[config.mk]
export PLATFORM = asap7
export DESIGN_NAME = fan_vn_scheduler
export DESIGN_NICKNAME = d
export VERILOG_FILES = /design/src/rtl/fan_vn_scheduler.sv
export SDC_FILE = /design/constraint.sdc
export NUM_CORES = 1
export LEC_CHECK = 0
export BUFFER_PORTS_ARGS = -buffer_cell BUFx2_ASAP7_75t_R
export CAP_MARGIN = 10
export CORE_UTILIZATION = 61
export CORNER = BC
export DETAILED_ROUTE_END_ITERATION = 10
export PLACE_DENSITY = 0.83
export SYNTH_ARGS = -nofsm -noshare
export SYNTH_HDL_FRONTEND = slang
export SYNTH_SLANG_ARGS = --single-unit
[constraint.sdc]
# times in ps, capacitances in fF
create_clock -name clk -period 420 [get_ports clk]
set_input_delay 42 -clock clk [delete_from_list [all_inputs] [get_ports clk]]
set_output_delay 42 -clock clk [all_outputs]
set_load 5 [all_outputs]
[src/rtl/fan_vn_scheduler.sv]
// Tile-command sequencer for the FAN datapath: publishes a per-PE VN map, issues
// stationary then streaming beats, and counts returned reductions to signal completion.
module fan_vn_scheduler #(
  parameter int NUM_PES  = 4,
  parameter int LOG2_PES = 2,
  parameter int CNT_W    = 16
) (
  input  logic                         clk,
  input  logic                         rst,
  input  logic                         i_cmd_valid,
  output logic                         o_cmd_ready,
  input  logic [LOG2_PES:0]            i_vn_size,
  input  logic [CNT_W-1:0]             i_stat_len,
  input  logic [CNT_W-1:0]             i_strm_len,
  input  logic                         i_dist_ready,
  output logic                         o_data_valid,
  output logic                         o_stationary,
  output logic [NUM_PES*LOG2_PES-1:0]  o_vn,
  input  logic                         i_reduction_valid,
  output logic                         o_busy,
  output logic                         o_done,
  output logic                         o_err
);

  localparam int SIZE_W = LOG2_PES + 1;

  typedef enum logic [1:0] {IDLE, STAT, STRM, DRAIN} state_e;

  state_e                        state_q;
  logic                          cmdReady_q;
  logic                          dataValid_q;
  logic                          stationary_q;
  logic [NUM_PES*LOG2_PES-1:0]   vn_q;
  logic                          busy_q;
  logic                          done_q;
  logic                          err_q;
  logic [CNT_W-1:0]              statLen_q;
  logic [CNT_W-1:0]              strmLen_q;
  logic [CNT_W-1:0]              beatCnt_q;
  logic [CNT_W-1:0]              resCnt_q;
  logic [CNT_W-1:0]              resCnt_d;

  logic                          vnLegal;
  int                            shiftAmt;
  logic [NUM_PES*LOG2_PES-1:0]   vnMap;
  logic                          beatXfer;
  logic                          lastBeat;
  logic [CNT_W-1:0]              curLen;

  // A VN size is legal only if it equals 2^k for some k in 0..LOG2_PES.
  always_comb begin
    vnLegal  = 1'b0;
    shiftAmt = 0;
    for (int k = 0; k <= LOG2_PES; k++) begin
      if (i_vn_size == SIZE_W'(1 << k)) begin
        vnLegal  = 1'b1;
        shiftAmt = k;
      end
    end
    vnMap = '0;
    for (int p = 0; p < NUM_PES; p++) begin
      vnMap[p*LOG2_PES +: LOG2_PES] = LOG2_PES'(p >> shiftAmt);
    end
  end

  // Reduction results only count once streaming has begun, and saturate at strm_len.
  always_comb begin
    resCnt_d = resCnt_q;
    if ((state_q == STRM || state_q == DRAIN) && i_reduction_valid && (resCnt_q != strmLen_q)) begin
      resCnt_d = resCnt_q + CNT_W'(1);
    end
  end

  assign beatXfer = dataValid_q & i_dist_ready;
  assign curLen   = (state_q == STAT) ? statLen_q : strmLen_q;
  assign lastBeat = (beatCnt_q + CNT_W'(1)) == curLen;

  always_ff @(posedge clk) begin
    if (rst) begin
      state_q      <= IDLE;
      cmdReady_q   <= 1'b0;
      dataValid_q  <= 1'b0;
      stationary_q <= 1'b0;
      vn_q         <= '0;
      busy_q       <= 1'b0;
      done_q       <= 1'b0;
      err_q        <= 1'b0;
      statLen_q    <= '0;
      strmLen_q    <= '0;
      beatCnt_q    <= '0;
      resCnt_q     <= '0;
    end else begin
      done_q   <= 1'b0;
      err_q    <= 1'b0;
      resCnt_q <= resCnt_d;
      case (state_q)
        IDLE: begin
          cmdReady_q <= 1'b1;
          if (i_cmd_valid && cmdReady_q) begin
            if (!vnLegal) begin
              err_q <= 1'b1;
            end else begin
              vn_q      <= vnMap;
              statLen_q <= i_stat_len;
              strmLen_q <= i_strm_len;
              beatCnt_q <= '0;
              resCnt_q  <= '0;
              if (i_stat_len != '0) begin
                state_q      <= STAT;
                cmdReady_q   <= 1'b0;
                busy_q       <= 1'b1;
                dataValid_q  <= 1'b1;
                stationary_q <= 1'b1;
              end else if (i_strm_len != '0) begin
                state_q      <= STRM;
                cmdReady_q   <= 1'b0;
                busy_q       <= 1'b1;
                dataValid_q  <= 1'b1;
                stationary_q <= 1'b0;
              end else begin
                done_q <= 1'b1;
              end
            end
          end
        end
        STAT: begin
          if (beatXfer) begin
            beatCnt_q <= beatCnt_q + CNT_W'(1);
            if (lastBeat) begin
              beatCnt_q    <= '0;
              stationary_q <= 1'b0;
              if (strmLen_q != '0) begin
                state_q <= STRM;
              end else begin
                state_q     <= IDLE;
                dataValid_q <= 1'b0;
                busy_q      <= 1'b0;
                cmdReady_q  <= 1'b1;
                done_q      <= 1'b1;
              end
            end
          end
        end
        STRM: begin
          if (beatXfer) begin
            beatCnt_q <= beatCnt_q + CNT_W'(1);
            if (lastBeat) begin
              beatCnt_q   <= '0;
              dataValid_q <= 1'b0;
              state_q     <= DRAIN;
            end
          end
        end
        DRAIN: begin
          // Compare the post-increment count so a pulse seen here finishes next cycle.
          if (resCnt_d == strmLen_q) begin
            state_q    <= IDLE;
            busy_q     <= 1'b0;
            cmdReady_q <= 1'b1;
            done_q     <= 1'b1;
          end
        end
        default: state_q <= IDLE;
      endcase
    end
  end

  assign o_cmd_ready  = cmdReady_q;
  assign o_data_valid = dataValid_q;
  assign o_stationary = stationary_q;
  assign o_vn         = vn_q;
  assign o_busy       = busy_q;
  assign o_done       = done_q;
  assign o_err        = err_q;

endmodule

[Yosys cells after proc, flatten, opt, wreduce, memory -nomap -nowiden]
Cells that the tools add are included.
Word-level totals
  register bits: 80
  latch bits: 0
  memory bits (writable): 0
  bits in read-only memories: 0
  input bits: 40
  output and inout port bits: 14
  word-level logic and storage cells: 121
  memories: 0
Cells by class
  $add $sub $neg: 2
  multiply operators: 0
  divide/modulo/power cells: 0
  magnitude comparators: 0
  eq/ne operators: 19
  shift operators: 4
  muxes and demuxes: 60
  bitwise operators: 3
  reduce and logical (&&, ||, !) cells: 21
Operator list (count)
  16-bit 2-to-1 mux: 9
  1-bit by 32-bit right shift with 2-bit output (first input constant): 2
  2-bit by 32-bit right shift with 2-bit output (first input constant): 2
  16-bit nonzero test: 3
  1-bit 2-to-1 mux: 33
  16-bit by 1-bit adder with 16-bit output (second input constant): 2
  16-bit equality test: 2
  32-bit 2-to-1 mux: 1
  16-bit case mux with 2 select lines: 1
  2-bit 2-to-1 mux: 10
  16-bit inequality test: 1
  8-bit AND reduction: 2
  2-bit inequality test (second input constant): 7
  1-bit case mux with 3 select lines: 4
  9-bit AND reduction: 1
  2-bit case mux with 4 select lines: 1
  6-bit AND reduction: 1
  3-bit nonzero test: 2
  5-bit AND reduction: 1
  2-bit equality test (second input constant): 2
  2-bit by 1-bit inequality test with 1-bit output (second input constant): 2
  4-bit AND reduction: 1
  2-bit nonzero test: 2
  3-bit by 1-bit equality test with 1-bit output (second input constant): 1
  13 further kinds: 16

[Longest topological paths before layout]
Gate-level depths: netlist of the first run.
  depth in word-level cells: 8
  depth in mapped cells: 13
  mapped depth without buffers: 10

[Worst setup path before layout of the first run]
Ideal clock, no wire load.
  kind: flip-flop to flip-flop
  from: register beatCnt_q[4]
  to: register state_q[0]
  setup time: 15.1 ps
  data arrival time: 323.4 ps
  required time: 404.9 ps
  setup slack: 81.5 ps
  stages on the path, launching flop included: 13
  buffers on the path: 2
  clock period less this slack: 338.5 ps
  cells stage by stage: DFFHQNx1 -> BUFx6f -> OR5x1 -> BUFx6f -> OR2x2 -> OR3x1 -> XOR2x2 -> AND5x1 -> AND5x1 -> AND4x1 -> OA21x2 -> AND4x1 -> AO21x1
Between the ends
  word-level cells in the longest chain between the ends: 4
  elaborated cells between the ends (all ways): 5
  those cells by class: add/sub (1); eq/ne (3); reduce/logical (1)
Ends and longest elaborated chain
  from (decl): RTL line 39  | logic [CNT_W-1:0] beatCnt_q;
  from (signal assigned): RTL line 128  | beatCnt_q <= beatCnt_q + CNT_W'(1);
  from (signal assigned): RTL line 146  | beatCnt_q <= beatCnt_q + CNT_W'(1);
  16-bit by 1-bit adder with 16-bit output *: RTL line 76  | assign lastBeat = (beatCnt_q + CNT_W'(1)) == curLen;
  16-bit equality test *: RTL line 76
  2-bit inequality test (no source line)
  8-bit AND reduction (no source line) *
  to (signal assigned): RTL line 80  | state_q <= IDLE;
  to (signal assigned): RTL line 109  | state_q <= STAT;
  to (signal assigned): RTL line 115  | state_q <= STRM;
  to (decl): RTL line 29  | state_e state_q;
Mark *: on every way between the ends. The rest lies on a longest branch, timed or not.
A chain may end at the register's enable or synchronous reset.

[Worst setup path in the final report of the first run]
  from: register beatCnt_q[4]
  to: register beatCnt_q[14]
Between the ends
  word-level cells in the longest chain between the ends: 5
Ends and longest elaborated chain
  16-bit by 1-bit adder with 16-bit output *: RTL line 76, 128, 146
  16-bit equality test: RTL line 76
  16-bit 2-to-1 mux *: RTL line 129, 147
  16-bit 2-to-1 mux *: RTL line 145  | if (beatXfer) begin
  16-bit case mux with 2 select lines *: RTL line 96  | case (state_q)
Mark *: on every way between the ends. The rest lies on a longest branch, timed or not. The select of a mux whose other input is x is not followed.

==> impl_metrics.env, run 1 <==
export IMPL_start_util_pct=62.2
export IMPL_wirelength_um=1640
export IMPL_critical_path_max_fanout=15
export IMPL_max_slew_margin_rel_pct=61.5
export IMPL_clkTransAtPathRegs_ps=17
export IMPL_startpoint_type="flop"
export IMPL_final_cell_mix="DFFHQNx1 (75), OA211x2 (54), INVx1 (51)"
export IMPL_cts_tree="built"
export IMPL_cts_post_setup_buffers_inserted=0
export IMPL_hpwlAfterDp_um=1240
export IMPL_grt_max_degree=47
export IMPL_grt_overflow=0
export IMPL_hold_path_class="in2reg"
export IMPL_path_class="reg2reg"
export IMPL_ys_seq_area_share_pct=28.4
export IMPL_die_height_um=13.2
export IMPL_rows=41
export IMPL_whs_ps=11.9
export IMPL_cts_buffers=9
export IMPL_fmax_mhz=2720
export IMPL_endpoint_kind="flop"
export IMPL_postSynthCellCount=632
export IMPL_grt_usage_pct=11.4
export IMPL_core_um2=124
export IMPL_ir_drop_mv=3.83
export IMPL_async_flop_share_pct=0
export IMPL_drc=0
export IMPL_grt_pass1_vias=5543
export IMPL_cp_data_required_time_ps=455
export IMPL_ys_ff_latch=75
export IMPL_drv_cap=0
export IMPL_yosysTopAreaCellShare_pct=28.4
export IMPL_rsz0062_at_grt="no"
export IMPL_viasPerCell=8.05
export IMPL_cts_repair_resized=0
export IMPL_status="finished clean"
export IMPL_tightest_slew_ps=123
export IMPL_final_util_pct=66.1
export IMPL_synth_top_area_cell="DFFHQNx1"
export IMPL_antennaDiodeCount=0
export IMPL_initialDrtViolationCount=191
export IMPL_synthDistinctLibCells=39
export IMPL_skew_ps=3.56
export IMPL_yosys_warnings=1
export IMPL_final_layout_size_suffix_gt1_share_pct=35.6
export IMPL_post_route_period_util_pct=87.4
export IMPL_fin_crit_ps=367
export IMPL_cts_hold_buf=0
export IMPL_synth_avg_cell_area_um2=0.122
export IMPL_dr_pass1_iters=4
export IMPL_power_leakage_nw=54.9
export IMPL_cp_arrival_ps=402
export IMPL_portBuffers=50
export IMPL_setup_tns_final_ps=0
export IMPL_final_setup_viol_count=0
export IMPL_drv_slew=0
export IMPL_die_width_um=13.2
export IMPL_synthTopCellsByArea="DFFHQNx1 (28%), OA211x2 (8.2%), AO21x1 (5.5%)"
export IMPL_vias=5978
export IMPL_synthFlopType="DFFHQNx1"
export IMPL_htreeDepth=3
export IMPL_routabilityCongestion=0.624
export IMPL_powerDensity_mw_per_mm2=7830
export IMPL_finalPower_mw=0.640
export IMPL_clock_path_buffers=2
export IMPL_mostFrequentLayoutCell="DFFHQNx1"
export IMPL_synth_cell_area_um2=77.0
export IMPL_cts_root_buf="BUFx4"
export IMPL_boundaryPins=54
export IMPL_nets=696
export IMPL_antenna_left=0
export IMPL_hold_violations=0
export IMPL_drt_wirelength_per_cell_um=2.21
export IMPL_synthToLayoutAreaGrowth_pct=6.17
export IMPL_cts_sinks=75
export IMPL_die_area_um2=175
export IMPL_grt_pass1_wl_um=2650
export IMPL_clk_latency_ps=48
## where the power goes
group          switching (mW)  internal [mW]
clock network          0.0984         0.0879
logic                  0.0820         0.0784
registers             0.00975          0.283
total                   0.190          0.449
## critical path, stage by stage (launching register included)
cell and delay [ps]:
DFFHQNx1 56, OR5x1 57, OR3x2 39, OR2x2 23, OR4x1 33, XNOR2x1 17
AND5x1 20, AND3x2 28, OR2x6 30, OR5x1 37, AOI21x1 10
## sequential cells by signal, summed over array words and instances, names as in the netlist
register,count
beatCnt_q,16
resCnt_q,16
statLen_q,16
strmLen_q,16
o_vn,3
state_q,2
o_busy,1
o_cmd_ready,1
o_data_valid,1
o_done,1
o_err,1
o_stationary,1
## routing by layer
metal  share of wire (%)  track usage, %  vias up  routed length (µm)
M7                     0               0        -                   0
M4                    13            2.88       27                 206
M6                     0               0        0                   0
M5                   1.6            2.49        0                  26
M2                    36            27.3     3234                 591
M3                    50            23.0      421                 819
M1                     -               -     2296                   -
## path summary, 6_finish.rpt
check / start / to / slack (ps) / depth (start not counted)
setup / recovery: beatCnt_q[4] / beatCnt_q[14] / 53 / 10
hold / removal: i_vn_size[0] / o_vn[5] / 12 / 2
setup reg to reg: beatCnt_q[4] / beatCnt_q[14] / 53 / 10
hold reg to reg: o_busy / o_busy / 40 / 1
## Yosys cell counts (5+ instances only)
library cell / number
DFFHQNx1: 75
OA211x2: 54
INVx1: 51
AO21x1: 48
NAND2x1: 44
BUFx2: 42
OR3x1: 42
AND3x1: 38
XNOR2x2: 26
OR4x1: 25
AND2x2: 22
XOR2x2: 20
AND4x1: 19
NOR2x1: 19
AOI21x1: 17
OA21x2: 17
OAI21x1: 14
OR2x2: 14
OR5x1: 8
OAI22x1: 5
## cells by family (layout without fill, tap and decap cells)
logic type | after synthesis | count (layout) | synth area share [%]
other | 1 | 3 | 0.0568
buffers and inverters | 99 | 126 | 7.90
xor gates and xnor gates | 47 | 47 | 9.81
DFF | 75 | 75 | 28.4
AOI/OAI and AO/OA | 167 | 167 | 24.3
and+or+nand+nor | 243 | 243 | 29.5
## per-stage QoR
| stage | setup slack (ps) | instances | cell area [µm²] |
|---|---|---|---|
| 5_1_grt | 42.2 | 743 | 81.7 |
| 3_5_place_dp | 54.5 | 727 | 80.0 |
| 4_1_cts | 53.5 | 743 | 81.7 |
| 2_1_floorplan | 81.5 | 634 | 77.1 |
| 6_report | 52.7 | 743 | 81.7 |
| 3_3_place_gp | 56.7 | 727 | 80.0 |
## cell type report
| class | instances | area (µm²) |
|---|---|---|
| Clock inverter | 3 | 0.219 |
| Multi-Input combinational cell | 457 | 49.0 |
| Tap cell | 82 | 2.39 |
| Sequential cell | 75 | 21.9 |
| Inverter | 52 | 2.29 |
| Clock buffer | 13 | 1.50 |
| Fill cell | 671 | 42.0 |
| Timing Repair Buffer | 58 | 4.34 |
| Tie cell | 3 | 0.131 |
(Power assumes the default switching activity.)
==> run 2: changes to the inputs <==
--- a/config.mk
+++ b/config.mk
@@ -5,12 +5,13 @@
 export SDC_FILE = /design/constraint.sdc
 export NUM_CORES = 1
 export LEC_CHECK = 0
+export ABC_AREA = 1
 export BUFFER_PORTS_ARGS = -buffer_cell BUFx2_ASAP7_75t_R
 export CAP_MARGIN = 10
-export CORE_UTILIZATION = 61
+export CORE_UTILIZATION = 55
 export CORNER = BC
 export DETAILED_ROUTE_END_ITERATION = 10
-export PLACE_DENSITY = 0.83
+export PLACE_DENSITY = 0.79
 export SYNTH_ARGS = -nofsm -noshare
 export SYNTH_HDL_FRONTEND = slang
 export SYNTH_SLANG_ARGS = --single-unit
==> constraint.sdc (replaced) <==
# times in ps, capacitances in fF
create_clock -name clk -period 326 [get_ports clk]
set_input_delay 32.6 -clock clk [delete_from_list [all_inputs] [get_ports clk]]
set_output_delay 32.6 -clock clk [all_outputs]
set_load 5 [all_outputs]
==> impl_metrics.env, run 2 <==
export IMPL_final_cell_mix="NAND2x1 (109), NOR2x1 (97), INVx1 (82)"
export IMPL_synth_xor_area_share_pct=13.1
export IMPL_viasPerCell=6.93
export IMPL_die_area_um2=218
export IMPL_hold_depth=2
export IMPL_startpoint_type="flop"
export IMPL_endpoint_kind="flop"
export IMPL_critical_path_max_fanout=6
export IMPL_cp_data_required_time_ps=362
export IMPL_nets=852
export IMPL_boundaryPins=54
export IMPL_rows=46
export IMPL_mostFrequentLayoutCell="NAND2x1"
export IMPL_cts_post_setup_buffers_inserted=0
export IMPL_power_leakage_nw=65.8
export IMPL_dr_pass1_iters=4
export IMPL_setup_tns_final_ps=0
export IMPL_ys_ff_latch=75
export IMPL_synthToLayoutAreaGrowth_pct=9.53
export IMPL_drc=0
export IMPL_cts_tree="built"
export IMPL_hold_path_class="in2reg"
export IMPL_cp_arrival_ps=344
export IMPL_synth_comb_area_leader="simple AND/OR/NAND/NOR gates"
export IMPL_grt_max_degree=40
export IMPL_synth_compound_area_share_pct=19.0
export IMPL_cts_sinks=75
export IMPL_min_from="i_stat_len[1]"
export IMPL_ys_seq_area_share_pct=24.4
export IMPL_synth_most_common_cell="NAND2x1"
export IMPL_skew_ps=4.31
export IMPL_status="finished clean"
export IMPL_fmax_mhz=3240
export IMPL_r2r_start="beatCnt_q[0]"
export IMPL_postSynthCellCount=748
export IMPL_reg2regPathDepth=14
export IMPL_vias=6303
export IMPL_die_width_um=14.8
export IMPL_synth_avg_cell_area_um2=0.120
export IMPL_antenna_left=0
export IMPL_synthFlopType="DFFHQNx1"
export IMPL_wirelength_um=1700
export IMPL_synth_top_area_cell="DFFHQNx1"
export IMPL_synthTopCellsByArea="DFFHQNx1 (24%), NAND2x1 (11%), NOR2x1 (9.5%)"
export IMPL_synth_fa_ha_area_share_pct=0
export IMPL_rrSetupSlack_ps=18
export IMPL_fin_crit_ps=308
export IMPL_portBuffers=50
export IMPL_cts_root_buf="BUFx4"
export IMPL_rsz0062_at_grt="no"
export IMPL_path_class="reg2reg"
export IMPL_clk_latency_ps=50
export IMPL_htreeDepth=3
export IMPL_max_slew_margin_rel_pct=41.9
export IMPL_start_util_pct=56.8
export IMPL_die_height_um=14.8
export IMPL_antennaDiodeCount=0
export IMPL_ir_drop_mv=3.54
export IMPL_clock_path_buffers=2
export IMPL_synthTopCellsByCount="NAND2x1 (109), NOR2x1 (97), INVx1 (82)"
export IMPL_synthDistinctLibCells=36
export IMPL_hpwlAfterDp_um=1360
export IMPL_async_flop_share_pct=0
export IMPL_crit_start="beatCnt_q[0]"
export IMPL_powerDensity_mw_per_mm2=13400
export IMPL_grt_pass1_vias=6050
export IMPL_grt_usage_pct=9.99
export IMPL_cts_buffers=9
export IMPL_grt_pass1_wl_um=2780
export IMPL_drv_slew=0
export IMPL_routabilityCongestion=0.580
export IMPL_synth_cell_area_um2=89.5
export IMPL_yosys_area_share_simple_pct=35.6
export IMPL_hold_violations=0
export IMPL_grt_overflow=0
export IMPL_tightest_slew_ps=186
export IMPL_final_layout_size_suffix_gt1_share_pct=34.0
export IMPL_core_um2=158
export IMPL_yosysTopAreaCellShare_pct=24.4
export IMPL_final_util_pct=62.2
export IMPL_whs_ps=2.92
export IMPL_final_setup_viol_count=0
export IMPL_drt_wirelength_per_cell_um=1.87
export IMPL_initialDrtViolationCount=112
export IMPL_post_route_period_util_pct=94.6
export IMPL_drv_cap=0
export IMPL_yosys_warnings=1
export IMPL_clkTransAtPathRegs_ps=22
[run 2: final timing paths]
path                                      to
worst min-delay path            statLen_q[1]
worst max register to register  o_data_valid
worst min register to register       o_vn[6]
worst max-delay path            o_data_valid
[run 2: per-stage QoR]
step / instance area, µm² / setup WS (ps) / std cells / power [mW]
after floorplan: 89.6 / 31.8 / 750 / 0.991
after global routing: 98.0 / 4.20 / 909 / 1.36
final: 98.0 / 17.6 / 909 / 1.32
after global placement: 94.7 / 20.6 / 874 / 1.05
after detailed placement: 94.7 / 14.5 / 874 / 1.06
after CTS: 97.6 / 12.8 / 904 / 1.32
[run 2: cells by family after synthesis]
| group | Yosys count |
|---|---|
| flops | 75 |
| other cells | 1 |
| buf+inv | 126 |
| simple gates | 319 |
| xor+xnor | 73 |
| compound gates | 154 |
[run 2: repair_timing]
action | CTS | global route
hold buffers | 14 | 5
setup endpoints to repair | 0 | 2
hold endpoints to repair | 14 | 5
resized for setup | 0 | 1
[run 2: layer usage]
layer,track usage [%],wire length (µm),vias to the layer above,part of all wire (%)
M7,0,0,-,0
M2,22.8,658,3433,39
M6,0,0,0,0
M5,3.07,50,0,2.9
M1,-,-,2517,-
M3,20.5,838,311,49
M4,1.95,151,42,8.9
[run 2: cell type report]
cell class / instances / area [µm²]
Clock inverter: 6 / 0.554
Multi-Input combinational cell: 546 / 60.5
Fill cell: 818 / 59.6
Tap cell: 92 / 2.68
Clock buffer: 10 / 1.36
Timing Repair Buffer: 88 / 6.87
Sequential cell: 75 / 21.9
Tie cell: 3 / 0.131
Inverter: 89 / 3.99
[run 2: critical path, cell delays in order, from the launching register on]
cell	delay [ps]
DFFHQNx2	52
NOR2x2	19
NAND3x2	24
NOR2x2	21
NAND2x2	20
OAI21x1	10
NAND2x1	16
XNOR2x2	29
NAND2x2	12
NOR2x2	12
NAND3x2	13
AOI21x1	24
NAND2x2	20
NAND2x1	10
AOI21x1	9
[run 2: report_power, final]
group	total, mW	internal [mW]	switching, mW	leakage (nW)
clock network	0.266	0.120	0.146	1.57
logic	0.630	0.256	0.374	51.9
registers	0.422	0.394	0.0279	12.4
==> run 3: changes to the inputs <==
--- a/config.mk
+++ b/config.mk
@@ -8,10 +8,11 @@
 export ABC_AREA = 1
 export BUFFER_PORTS_ARGS = -buffer_cell BUFx2_ASAP7_75t_R
 export CAP_MARGIN = 10
+export CORE_ASPECT_RATIO = 1.1
 export CORE_UTILIZATION = 55
 export CORNER = BC
 export DETAILED_ROUTE_END_ITERATION = 10
-export PLACE_DENSITY = 0.79
+export PLACE_DENSITY = 0.85
 export SYNTH_ARGS = -nofsm -noshare
 export SYNTH_HDL_FRONTEND = slang
 export SYNTH_SLANG_ARGS = --single-unit
==> impl_metrics.env, run 3 (synthesis results as in run 2) <==
export IMPL_cts_tree="built"
export IMPL_antennaDiodeCount=0
export IMPL_rows=49
export IMPL_cts_root_buf="BUFx4"
export IMPL_viasPerCell=6.74
export IMPL_endpoint_kind="flop"
export IMPL_clk_latency_ps=50
export IMPL_path_class="reg2reg"
export IMPL_drv_cap=0
export IMPL_final_layout_size_suffix_gt1_share_pct=33.6
export IMPL_ir_drop_mv=4.46
export IMPL_grt_usage_pct=9.63
export IMPL_final_setup_viol_count=0
export IMPL_nets=848
export IMPL_setup_tns_final_ps=0
export IMPL_drc=0
export IMPL_cts_buffers=9
export IMPL_hold_violations=0
export IMPL_fin_crit_ps=314
export IMPL_drt_wirelength_per_cell_um=1.82
export IMPL_max_slew_margin_rel_pct=72.6
export IMPL_status="finished clean"
export IMPL_initialDrtViolationCount=96
export IMPL_powerDensity_mw_per_mm2=13200
export IMPL_grt_overflow=0
export IMPL_skew_ps=5.14
export IMPL_die_area_um2=218
export IMPL_final_cell_mix="NAND2x1 (109), NOR2x1 (97), INVx1 (82)"
export IMPL_cp_arrival_ps=349
export IMPL_start_util_pct=55.9
export IMPL_clkTransAtPathRegs_ps=22
export IMPL_post_route_period_util_pct=96.3
export IMPL_wl_m2_um=631
export IMPL_hpwlAfterDp_um=1320
export IMPL_hold_path_class="in2reg"
export IMPL_dr_wl_m4_um=158
export IMPL_synthToLayoutAreaGrowth_pct=9.55
export IMPL_grt_max_degree=31
export IMPL_critical_path_max_fanout=6
export IMPL_mostFrequentLayoutCell="NAND2x1"
export IMPL_routabilityCongestion=0.565
export IMPL_m3_length_um=842
export IMPL_cts_sinks=75
export IMPL_power_leakage_nw=65.0
export IMPL_tightest_slew_ps=87.7
export IMPL_rsz0062_at_grt="no"
export IMPL_dr_pass1_iters=4
export IMPL_wirelength_um=1660
export IMPL_fmax_mhz=3180
export IMPL_startpoint_type="flop"
export IMPL_clock_path_buffers=2
export IMPL_finalPower_mw=1.30
export IMPL_portBuffers=50
export IMPL_grt_pass1_vias=5678
export IMPL_core_um2=160
export IMPL_vias=6140
export IMPL_routed_top_layer="M5"
export IMPL_boundaryPins=54
export IMPL_htreeDepth=3
export IMPL_grt_pass1_wl_um=2660
export IMPL_drv_slew=0
export IMPL_die_width_um=14.2
export IMPL_die_height_um=15.4
export IMPL_antenna_left=0
export IMPL_cp_data_required_time_ps=361
==> run 3: routing by layer <==
| layer | vias up | global-route usage [%] |
|---|---|---|
| M4 | 27 | 2.41 |
| M3 | 304 | 19.9 |
| M2 | 3302 | 22.1 |
| M1 | 2507 | - |
| M6 | 0 | 0 |
| M7 | - | 0 |
| M5 | 0 | 2.13 |
==> run 3: per-stage QoR <==
stage / hold slack [ps] / setup slack (ps) / util, % / instance area [µm²] / std cells
2_1_floorplan: 35.1 / 31.8 / - / 89.6 / 750
3_3_place_gp: 36.5 / 21.8 / 59.1 / 94.6 / 877
3_5_place_dp: 36.7 / 18.1 / 59.1 / 94.6 / 877
4_1_cts: 0.610 / 13.4 / 61.1 / 97.7 / 907
5_1_grt: 0.235 / 1.06 / 61.3 / 98.0 / 911
6_report: 2.19 / 11.9 / 61.3 / 98.0 / 911
==> run 3: power by group <==
| part | total [mW] | internal (mW) | switching [mW] |
|---|---|---|---|
| registers | 0.421 | 0.393 | 0.0279 |
| clock network | 0.247 | 0.0877 | 0.159 |
| logic | 0.630 | 0.255 | 0.375 |
| total | 1.30 | 0.736 | 0.562 |
==> run 3: final cells by class <==
class                      instances  area, µm²
fill                             778       62.0
tie                                3      0.131
sequential                        75       21.9
timing repair buffer              84       6.47
tap                               98       2.86
clock buffer                       9      0.919
inverter                          89       3.99
clock inverter                     7       1.24
multi-input combinational        546       60.5
==> run 3: worst max-delay path: stages (launching register included) <==
cell	delay, ps
DFFHQNx1	55
NOR2x2	22
NAND3x2	25
NOR2x2	21
NAND2x2	19
OAI21x1	10
NAND2x1	15
XNOR2x2	30
NAND2x2	13
NOR2x2	12
NAND3x2	14
AOI21x1	24
NAND2x2	19
NAND2x1	9
AOI21x1	9
==> run 3: final timing paths <==
| kind | start | end | slack, ps | cells past startpoint |
|---|---|---|---|---|
| setup / recovery | beatCnt_q[0] | o_data_valid | 12 | 14 |
| hold / removal | i_stat_len[8] | statLen_q[8] | 2 | 2 |
| setup reg to reg | beatCnt_q[0] | o_data_valid | 12 | 14 |
| hold reg to reg | o_vn[6] | o_vn[6] | 37 | 1 |
==> run 3: what timing repair did <==
item / CTS / global route
hold buffers: 14 / 4
resized for setup: 0 / 0
setup buffers: 0 / 0
endpoints found under the hold margin: 14 / 4
